==> src/rtl/apb_master.sv <==
// APB master bridge: accepts single CPU-side requests and runs them as
// APB SETUP/ACCESS transfers to one of four slaves mapped at 0x1000_0000.
// Unmapped addresses and slaves that stall too long complete with err=1.
module apb_master #(
    parameter int unsigned TIMEOUT = 16
) (
    input  logic        PCLK,
    input  logic        PRESET,
    input  logic        transfer,
    input  logic        write,
    input  logic [31:0] addr,
    input  logic [31:0] wdata,
    output logic [31:0] rdata,
    output logic        ready,
    output logic        err,
    output logic [31:0] PADDR,
    output logic        PWRITE,
    output logic [31:0] PWDATA,
    output logic [3:0]  PSEL,
    output logic        PENABLE,
    input  logic [31:0] PRDATA0,
    input  logic [31:0] PRDATA1,
    input  logic [31:0] PRDATA2,
    input  logic [31:0] PRDATA3,
    input  logic        PREADY0,
    input  logic        PREADY1,
    input  logic        PREADY2,
    input  logic        PREADY3
);

    typedef enum logic [1:0] {
        IDLE,
        SETUP,
        ACCESS
    } state_t;

    state_t      state;
    logic [7:0]  wait_cnt;
    logic        sel_ready;
    logic [31:0] sel_rdata;
    logic        timeout_hit;
    logic        complete;
    logic        fail;

    // Slave window 0x1000_0000..0x1000_3FFF, 4 KiB per slave; anything else is unmapped.
    function automatic logic [3:0] decode(input logic [31:0] a);
        logic [3:0] sel;
        sel = '0;
        if (a[31:14] == 18'h04000) begin
            sel[a[13:12]] = 1'b1;
        end
        return sel;
    endfunction

    // Return-path mux driven only by the selected slave; an empty PSEL marks an unmapped access.
    always_comb begin
        sel_ready = 1'b0;
        sel_rdata = '0;
        case (PSEL)
            4'b0001: begin sel_ready = PREADY0; sel_rdata = PRDATA0; end
            4'b0010: begin sel_ready = PREADY1; sel_rdata = PRDATA1; end
            4'b0100: begin sel_ready = PREADY2; sel_rdata = PRDATA2; end
            4'b1000: begin sel_ready = PREADY3; sel_rdata = PRDATA3; end
            default: begin sel_ready = 1'b0;    sel_rdata = '0;      end
        endcase
    end

    // Completion is decided in the ACCESS cycle itself, so ready/err/rdata follow PREADY combinationally.
    // wait_cnt holds the number of earlier stalled ACCESS cycles, hence the TIMEOUT-1 compare.
    always_comb begin
        timeout_hit = (wait_cnt == 8'(TIMEOUT - 1));
        complete    = (state == ACCESS) && ((PSEL == '0) || sel_ready || timeout_hit);
        fail        = (state == ACCESS) && ((PSEL == '0) || (!sel_ready && timeout_hit));
        ready       = complete;
        err         = fail;
        rdata       = (complete && !fail && !PWRITE) ? sel_rdata : '0;
    end

    // Transfer FSM with registered APB outputs; a completing ACCESS may chain straight into SETUP.
    always_ff @(posedge PCLK or negedge PRESET) begin
        if (!PRESET) begin
            state    <= IDLE;
            PADDR    <= '0;
            PWRITE   <= 1'b0;
            PWDATA   <= '0;
            PSEL     <= '0;
            PENABLE  <= 1'b0;
            wait_cnt <= '0;
        end else begin
            case (state)
                IDLE: begin
                    PSEL    <= '0;
                    PENABLE <= 1'b0;
                    if (transfer) begin
                        PADDR  <= addr;
                        PWRITE <= write;
                        PWDATA <= wdata;
                        PSEL   <= decode(addr);
                        state  <= SETUP;
                    end
                end
                SETUP: begin
                    PENABLE  <= 1'b1;
                    wait_cnt <= '0;
                    state    <= ACCESS;
                end
                ACCESS: begin
                    if (complete) begin
                        PENABLE <= 1'b0;
                        if (transfer) begin
                            PADDR  <= addr;
                            PWRITE <= write;
                            PWDATA <= wdata;
                            PSEL   <= decode(addr);
                            state  <= SETUP;
                        end else begin
                            PSEL  <= '0;
                            state <= IDLE;
                        end
                    end else begin
                        wait_cnt <= wait_cnt + 8'd1;
                    end
                end
                default: begin
                    PSEL    <= '0;
                    PENABLE <= 1'b0;
                    state   <= IDLE;
                end
            endcase
        end
    end

endmodule

==> config.mk <==
export PLATFORM = asap7
export DESIGN_NAME = apb_master
export DESIGN_NICKNAME = d
export VERILOG_FILES = /design/src/rtl/apb_master.sv
export SDC_FILE = /design/constraint.sdc
export NUM_CORES = 1
export LEC_CHECK = 0
export ABC_AREA = 1
export BUFFER_PORTS_ARGS = -buffer_cell BUFx2_ASAP7_75t_R
export CAP_MARGIN = 10
export CORE_MARGIN = 1
export CORE_UTILIZATION = 43
export CORNER = BC
export DETAILED_ROUTE_END_ITERATION = 16
export GPL_TIMING_DRIVEN = 1
export PLACE_DENSITY = 0.74
export SLEW_MARGIN = 10
export SYNTH_ARGS = -nofsm -noshare
export SYNTH_HDL_FRONTEND = slang
export SYNTH_SLANG_ARGS = --single-unit
==> constraint.sdc <==
# times in ps, capacitances in fF
create_clock -name PCLK -period 260 [get_ports PCLK]
set_input_delay 52 -clock PCLK [delete_from_list [all_inputs] [get_ports PCLK]]
set_output_delay 52 -clock PCLK [all_outputs]
set_load 3 [all_outputs]
==> results of run 1 <==
==> cell type report <==
class | instances | area, µm² | share of cell area
Multi-Input combinational cell | 403 | 44.9 | 0.384
Sequential cell | 80 | 30.3 | 0.259
Timing Repair Buffer | 339 | 29.4 | 0.252
Inverter | 90 | 4.02 | 0.0344
Tie cell | 80 | 3.50 | 0.0299
Tap cell | 102 | 2.97 | 0.0254
Clock buffer | 11 | 1.33 | 0.0113
Clock inverter | 5 | 0.452 | 0.00387
==> layer usage <==
metal | global-route usage | wire length (µm) | vias to the layer above
M7 | 0 | 0 | -
M6 | 0 | 0 | 0
M5 | 0.0274 | 99 | 0
M4 | 0.0673 | 370 | 107
M3 | 0.201 | 999 | 519
M2 | 0.213 | 746 | 3640
M1 | - | - | 2671
==> metrics by stage <==
step / hold WS, ps / util / instance area [µm²] / instances / setup slack [ps]
floorplan: 35.1 / - / 86.0 / 692 / 11.1
global placement: 38.0 / 0.581 / 111 / 1079 / 9.47
detailed placement: 38.6 / 0.581 / 111 / 1079 / 6.17
CTS: 13.9 / 0.613 / 117 / 1109 / -36.7
global route: 12.0 / 0.614 / 117 / 1110 / -43.7
finish: 11.6 / 0.614 / 117 / 1110 / -37.2
==> cell usage after synthesis <==
cell | n | area [µm²]
AND2x2 | 5 | 0.437
AND3x1 | 8 | 0.700
AND4x1 | 2 | 0.204
AO21x1 | 1 | 0.0875
AO22x1 | 64 | 8.40
AOI21x1 | 6 | 0.700
BUFx12f | 4 | 1.05
BUFx2 | 28 | 2.04
BUFx3 | 6 | 0.525
BUFx6f | 1 | 0.146
DFFASRHQNx1 | 80 | 30.3
INVx1 | 86 | 3.76
INVx2 | 4 | 0.233
NAND2x1 | 136 | 11.9
NAND2x2 | 43 | 6.27
NAND3x1 | 6 | 0.962
NOR2x1 | 20 | 1.75
NOR2x2 | 5 | 0.729
NOR3x1 | 6 | 0.962
OA21x2 | 32 | 3.27
OAI21x1 | 68 | 7.93
OR2x2 | 1 | 0.0875
TIEHIx1 | 1 | 0.0437
==> what timing repair did <==
item	4_1_cts	5_1_grt
endpoints found under the setup margin	34	59
endpoints found under the hold margin	0	0
gates resized for setup	83	1
gates cloned	3	0
setup buffers	11	1
pin swaps	9	6
==> flip-flops by register name, summed over array words and instances, names as in the netlist <==
name and flops:
wait_cnt 8, state 2, PWRITE 1, PADDR 32, PWDATA 32, PENABLE 1
PSEL 4
==> where the power goes <==
group	internal [mW]	leakage [nW]	total (mW)	switching, mW
Sequential	0.412	8.99	0.429	0.0169
Combinational	0.165	58.0	0.406	0.241
Clock	0.139	1.41	0.317	0.178
==> final timing paths <==
kind | startpoint | end | slack, ps | depth (start not counted)
min | PRESET | PADDR[3] | 12 | 2
max reg2reg | PSEL[0] | PADDR[17] | 10 | 11
max in group asynchronous | PRESET | wait_cnt[1] | 180 | 2
max | PSEL[0] | rdata[4] | -37 | 9
min reg2reg | PADDR[13] | PADDR[13] | 38 | 1
min in group PCLK | addr[4] | PADDR[4] | 15 | 3
==> kinds of logic (layout without fill, tap and decap cells) <==
logic type,count (synthesis),in the layout
other,1,80
AO/OA/AOI/OAI,171,171
buffers and inverters,129,445
AND/OR/NAND/NOR,232,232
flip-flops,80,80
==> results_dict.tcl, run 1 <==
set metrics [dict create \
    cp-end-kind "primary output" \
    crit_chain "BUFx3 -> NAND2x2 -> NOR3x1 -> NOR2x2 -> NAND2x2 -> AND3x4 -> BUFx6f -> OA21x2 -> BUFx6f" \
    cts_max_path_buffers 2 \
    cts_root_buffer "BUFx4" \
    synth_comb_area_leader "simple AND/OR/NAND/NOR gates" \
    layout-drive-gt1-share 0.451 \
    port-buffer-count 303 \
    ant_nets 0 \
    nets 1203 \
    synthesis.area_um2 82.5 \
    timing.critical_path.buf_inv 3 \
    critical_path.max_fanout 8 \
    crit_type "register to primary output" \
    antennaDiodeCount 0 \
    fin_crit_ps 297 \
    ctsHtreeMaxLevel 3 \
    fin_skew_ps 3.33 \
    core_um2 190 \
    gp_congestion 0.587 \
    row_count 51 \
    synth_compound_area_frac 0.247 \
    initial_core_util 0.433 \
    hold_viol 0 \
    tightestPinTransition_ps 203 \
    slew_headroom 0.365 \
    final_common_cell "BUFx2" \
    rsz0062_at_grt "true" \
    max_freq_mhz 3360 \
    worstHoldPathType "input pin to asynchronous set/reset pin" \
    synthAdderAreaFrac 0 \
    post-route-period-util 1.14 \
    yosysWarningCount 1 \
    p_leak_nw 68.4 \
    die_x_um 15.9 \
    vdd_drop_max_v 0.00346 \
    max_cap_viol_count 0 \
    drv_slew 0 \
    vias 6937 \
    seq_area_frac_synth 0.368 \
    overflow 0 \
    failed_checks "negative setup slack" \
    viasPerCell 6.25 \
    routedWlPerCell_um 2.00 \
    cp_top_family "simple AND/OR/NAND/NOR gates" \
    totalNegativeSetupSlack_ps -1140 \
    routed_wl_um 2220 \
    ys_types 23 \
    drtIter0Drc 160 \
    grt_usage 0.103 \
    dp_hpwl_um 1690 \
    cts_sinks 80 \
    setup_ws_ps -37.2 \
    syn2layout_area_growth_pct 41.7 \
    design_power_total_mw 1.15 \
    synthCells 613 \
    cts_hold_buf 0 \
    syn_avg_cell_area_um2 0.135 \
    setup_viol 34 \
    dieHeight_um 15.9 \
    drc_errors 0 \
    critPathRequiredTime_ps 208 \
    grt_start_max_net_pins 81 \
    p_per_area_nw_per_um2 9850 \
    cts_tree "done" \
    synth-simple-area-share 0.291 \
    grt_pass1_vias 6514 \
    n_fill_cell 1061 \
    synth_xor_area_frac 0 \
    slowest_delay_ps 55 \
    arrival_ps 245 \
    clock_latency_ps 48 \
    firstDrtPassIters 3 \
    synth_seq_cells 80 \
    crit_slowest_cell "DFFASRHQNx1" \
    die_area_um2 251 \
    final_cell_mix "BUFx2 (269), NAND2x1 (130), INVx1 (84)" \
    numCtsBuffers 9 \
    grt_pass1_wl_um 3320 \
    ios 304 \
    clk_pin_slew_ps 21 \
    critPathLaunchType "register" \
    status "finished, violations left" \
]
Note: power is estimated with default switching activity, not from simulation.
==> run 2: changes to the inputs <==
--- a/config.mk
+++ b/config.mk
@@ -13,7 +13,7 @@
 export CORNER = BC
 export DETAILED_ROUTE_END_ITERATION = 16
 export GPL_TIMING_DRIVEN = 1
-export PLACE_DENSITY = 0.74
+export PLACE_DENSITY = 0.76
 export SLEW_MARGIN = 10
 export SYNTH_ARGS = -nofsm -noshare
 export SYNTH_HDL_FRONTEND = slang
==> results_dict.tcl, run 2 (synthesis results as in run 1) <==
set metrics [dict create \
    vias 7162 \
    critPathRequiredTime_ps 208 \
    numCtsBuffers 9 \
    setup_ws_ps -34.7 \
    nets 1223 \
    cp_num_cells 9 \
    die_area_um2 251 \
    crit_slowest_cell "DFFASRHQNx1" \
    wl_m2_um 800 \
    crit_end "rdata[7]" \
    hold_ws_ps 6.45 \
    slowest_delay_ps 56 \
    rr_worst_depth 11 \
    crit_type "register to primary output" \
    worstHoldPathType "input pin to asynchronous set/reset pin" \
    critPathLaunchType "register" \
    cts_root_buffer "BUFx4" \
    cts_tree "done" \
    overflow 0 \
    status "finished, violations left" \
    cp_top_family "simple AND/OR/NAND/NOR gates" \
    routedWlPerCell_um 2.11 \
    vdd_drop_max_v 0.00329 \
    cts_max_path_buffers 2 \
    setup_viol 34 \
    placed_area_um2 111 \
    clk_pin_slew_ps 20 \
    ios 304 \
    fin_skew_ps 2.79 \
    antennaDiodeCount 0 \
    core_um2 190 \
    ant_nets 0 \
    post-route-period-util 1.13 \
    max_cap_viol_count 0 \
    routed_wl_um 2380 \
    grt_usage 0.112 \
    ctsHtreeMaxLevel 3 \
    wl_m4_um 394 \
    die_x_um 15.9 \
    final_common_cell "BUFx2" \
    p_leak_nw 69.1 \
    fin_area_um2 118 \
    clock_latency_ps 47 \
    drc_errors 0 \
    syn2layout_area_growth_pct 42.8 \
    dieHeight_um 15.9 \
    dp_hpwl_um 1880 \
    cts_hold_buf 0 \
    critical_path.max_fanout 6 \
    row_count 51 \
    drtIter0Drc 177 \
    p_per_area_nw_per_um2 9610 \
    final_cell_mix "BUFx2 (270), NAND2x1 (132), INVx1 (84)" \
    fin_util 0.619 \
    grt_start_max_net_pins 49 \
    tightestPinTransition_ps 127 \
    port-buffer-count 303 \
    cp-end-kind "primary output" \
    r2r_slack_ps 10 \
    hold_viol 0 \
    grt_pass1_vias 6887 \
    wl_m3_um 1100 \
    fin_crit_ps 295 \
    grt_pass1_wl_um 3540 \
    viasPerCell 6.34 \
    reg.largest.list "PADDR: 32 flops, PWDATA: 32 flops, wait_cnt: 8 flops" \
    layout-drive-gt1-share 0.460 \
    crit_chain "INVx2 -> NAND2x2 -> NOR3x1 -> NOR2x2 -> NAND2x2 -> AND3x4 -> BUFx6f -> OA21x2 -> BUFx6f" \
    firstDrtPassIters 3 \
    r2r-start "PSEL[3]" \
    slew_headroom 0.605 \
    rsz0062_at_grt "true" \
    cts_sinks 80 \
    r2r_end "PWDATA[30]" \
    gp_congestion 0.604 \
    initial_core_util 0.433 \
    cp-startpoint "PSEL[2]" \
    failed_checks "negative setup slack" \
    design_power_total_mw 1.13 \
    drv_slew 0 \
    timing.critical_path.buf_inv 3 \
    max_freq_mhz 3390 \
    n_fill_cell 1029 \
    arrival_ps 243 \
]
==> run 2: cell count changes in the layout (fill, tap and decap cells not counted), sizes merged <==
| cell | previous run | this run |
|---|---|---|
| INV | 95 | 94 |
| BUF | 350 | 370 |
==> run 2: final cells by class <==
type	count	area (µm²)	share of cell area
Multi-Input combinational cell	403	44.8	0.380
Timing Repair Buffer	359	30.6	0.260
Inverter	90	4.02	0.0342
Clock inverter	4	0.350	0.00297
Tie cell	80	3.50	0.0297
Tap cell	102	2.97	0.0252
Clock buffer	11	1.22	0.0104
Sequential cell	80	30.3	0.257
==> run 2: per-layer routing <==
layer	global-route usage	part of all wire	vias to the layer above
M1	-	-	2710
M2	0.238	0.34	3788
M3	0.223	0.46	560
M4	0.0599	0.17	104
M5	0.0281	0.035	0
M6	0	0	0
M7	0	0	-
==> run 2: worst min path at each step <==
stage / to / slack, ps / cells past startpoint / start
2_1_floorplan: PADDR[0] / 35 / 0 / PRESET
3_3_place_gp: PADDR[13] / 38 / 1 / PADDR[13]
3_5_place_dp: PADDR[13] / 39 / 1 / PADDR[13]
4_1_cts: PADDR[19] / 9 / 1 / PRESET
5_1_grt: PADDR[19] / 6 / 1 / PRESET
6_report: PADDR[19] / 6 / 1 / PRESET
==> run 2: metrics by stage <==
step | setup WS [ps] | setup TNS (ps) | instances
final | -34.7 | -1068 | 1129
after global routing | -42.5 | -1350 | 1129
after CTS | -33.6 | -1117 | 1119
after detailed placement | 6.41 | 0 | 1095
after global placement | 9.50 | 0 | 1095
after floorplan | 11.1 | 0 | 692
==> run 2: power by group <==
part | total, mW | leakage, nW | switching [mW] | internal (mW)
sequential | 0.429 | 8.99 | 0.0171 | 0.412
clock | 0.293 | 1.22 | 0.169 | 0.123
combinational | 0.410 | 58.9 | 0.245 | 0.165
==> run 2: timing repair <==
action | in CTS | in global routing
pin swaps | 20 | 6
setup buffers | 8 | 8
cloned | 2 | 2
setup endpoints to repair | 34 | 96
resized for setup | 65 | 23
==> run 3: changes to the inputs <==
--- a/config.mk
+++ b/config.mk
@@ -8,6 +8,7 @@
 export ABC_AREA = 1
 export BUFFER_PORTS_ARGS = -buffer_cell BUFx2_ASAP7_75t_R
 export CAP_MARGIN = 10
+export CORE_ASPECT_RATIO = 0.9
 export CORE_MARGIN = 1
 export CORE_UTILIZATION = 43
 export CORNER = BC
==> results_dict.tcl, run 3 (synthesis results as in run 1) <==
set metrics [dict create \
    die_x_um 16.6 \
    worstHoldPathType "input pin to asynchronous set/reset pin" \
    firstDrtPassIters 4 \
    reg.largest.list "PADDR: 32 flops, PWDATA: 32 flops, wait_cnt: 8 flops" \
    core_um2 188 \
    port-buffer-count 303 \
    fin_crit_ps 290 \
    final_cell_mix "BUFx2 (270), NAND2x1 (132), INVx1 (84)" \
    rsz0062_at_grt "true" \
    drv_slew 0 \
    p_per_area_nw_per_um2 9380 \
    clock_latency_ps 47 \
    grt_usage 0.103 \
    grtUsagem4 0.0494 \
    cts_root_buffer "BUFx4" \
    n_fill_cell 1027 \
    critPathLaunchType "register" \
    placed_area_um2 110 \
    row_count 48 \
    ctsHtreeMaxLevel 3 \
    design_power_total_mw 1.10 \
    routedWlPerCell_um 1.97 \
    top_usage_layer "M2" \
    critical_path.max_fanout 6 \
    tightestPinTransition_ps 149 \
    cts_tree "done" \
    vias 7123 \
    cts_hold_buf 0 \
    p_leak_nw 68.7 \
    setup_ws_ps -30.1 \
    cts_max_path_buffers 2 \
    grt_pass1_wl_um 3390 \
    drc_errors 0 \
    dp_hpwl_um 1700 \
    use_m2 0.230 \
    initial_core_util 0.438 \
    grt_pass1_vias 6692 \
    nets 1215 \
    ios 304 \
    max_cap_viol_count 0 \
    die_area_um2 251 \
    dieHeight_um 15.1 \
    overflow 0 \
    post-route-period-util 1.12 \
    fin_skew_ps 2.77 \
    slew_headroom 0.535 \
    routed_wl_um 2190 \
    arrival_ps 238 \
    grt_start_max_net_pins 57 \
    critPathRequiredTime_ps 208 \
    layout-drive-gt1-share 0.458 \
    ant_nets 0 \
    failed_checks "negative setup slack" \
    viasPerCell 6.39 \
    final_common_cell "BUFx2" \
    syn2layout_area_growth_pct 41.9 \
    max_freq_mhz 3450 \
    hold_viol 0 \
    vdd_drop_max_v 0.00318 \
    gp_congestion 0.593 \
    setup_viol 34 \
    fin_util 0.622 \
    crit_type "register to primary output" \
    status "finished, violations left" \
    cp-end-kind "primary output" \
    clk_pin_slew_ps 19 \
    globalRoutem3Util 0.193 \
    fin_area_um2 117 \
    antennaDiodeCount 0 \
    cts_sinks 80 \
    rr_worst_depth 11 \
    drtIter0Drc 116 \
    numCtsBuffers 9 \
]
[run 3: cell types whose count changed in the layout (fill, tap and decap cells not counted), moves of 2 or more]
| cell | before | now |
|---|---|---|
| NOR2x2 | 6 | 8 |
| BUFx4f | 0 | 3 |
| NOR2x1 | 19 | 17 |
| BUFx3 | 36 | 26 |
[run 3: final timing paths]
kind	endpoint	slack, ps	start
worst max-delay path	rdata[12]	-30	PSEL[1]
worst min-delay path	PWDATA[13]	12	PRESET
worst max register to register	PWDATA[9]	10	PSEL[0]
worst min register to register	PADDR[13]	39	PADDR[13]
max in group asynchronous	state[0]	205	PRESET
min in group PCLK	PWDATA[4]	15	wdata[4]
[run 3: metrics by stage]
step	cells	hold slack [ps]	setup WS, ps	setup TNS [ps]
2_1_floorplan	692	35.1	11.1	0
3_3_place_gp	1079	38.1	11.0	0
3_5_place_dp	1079	38.6	6.10	0
4_1_cts	1108	13.2	-31.9	-987
5_1_grt	1115	12.2	-39.1	-1216
6_report	1115	12.4	-30.1	-923
[run 3: final cells by class]
| type | instances | area, µm² | share of cell area |
|---|---|---|---|
| clock inverter | 5 | 0.408 | 0.00349 |
| multi-input combinational | 403 | 45.0 | 0.385 |
| sequential | 80 | 30.3 | 0.259 |
| timing repair buffer | 351 | 30.0 | 0.256 |
| tap | 96 | 2.80 | 0.0239 |
| clock buffer | 10 | 0.991 | 0.00847 |
| inverter | 90 | 4.02 | 0.0344 |
| tie | 80 | 3.50 | 0.0299 |
[run 3: worst max-delay path, cell delays in order (launching register included)]
cell         delay [ps]
DFFASRHQNx1          51
BUFx3                19
NAND2x2               7
NOR3x1               14
NOR2x2               12
NAND2x2              10
AND3x4               27
BUFx6f               16
OA21x2               18
BUFx6f               13
[run 3: power breakdown]
group	total, mW	internal, mW	switching (mW)
Combinational	0.404	0.161	0.242
Sequential	0.429	0.412	0.0167
Clock	0.265	0.0989	0.166
[run 3: routing by layer]
| metal | up-vias | wire length [µm] |
|---|---|---|
| M7 | - | 0 |
| M6 | 0 | 0 |
| M5 | 0 | 137 |
| M4 | 156 | 291 |
| M3 | 581 | 980 |
| M2 | 3693 | 782 |
| M1 | 2693 | - |
[run 3: what timing repair did]
| action | in CTS | in global routing |
|---|---|---|
| pin swaps | 11 | 11 |
| endpoints found under the setup margin | 34 | 61 |
| setup buffers | 10 | 6 |
| hold endpoints to repair | 0 | 0 |
| cloned | 4 | 2 |
| resized for setup | 88 | 14 |
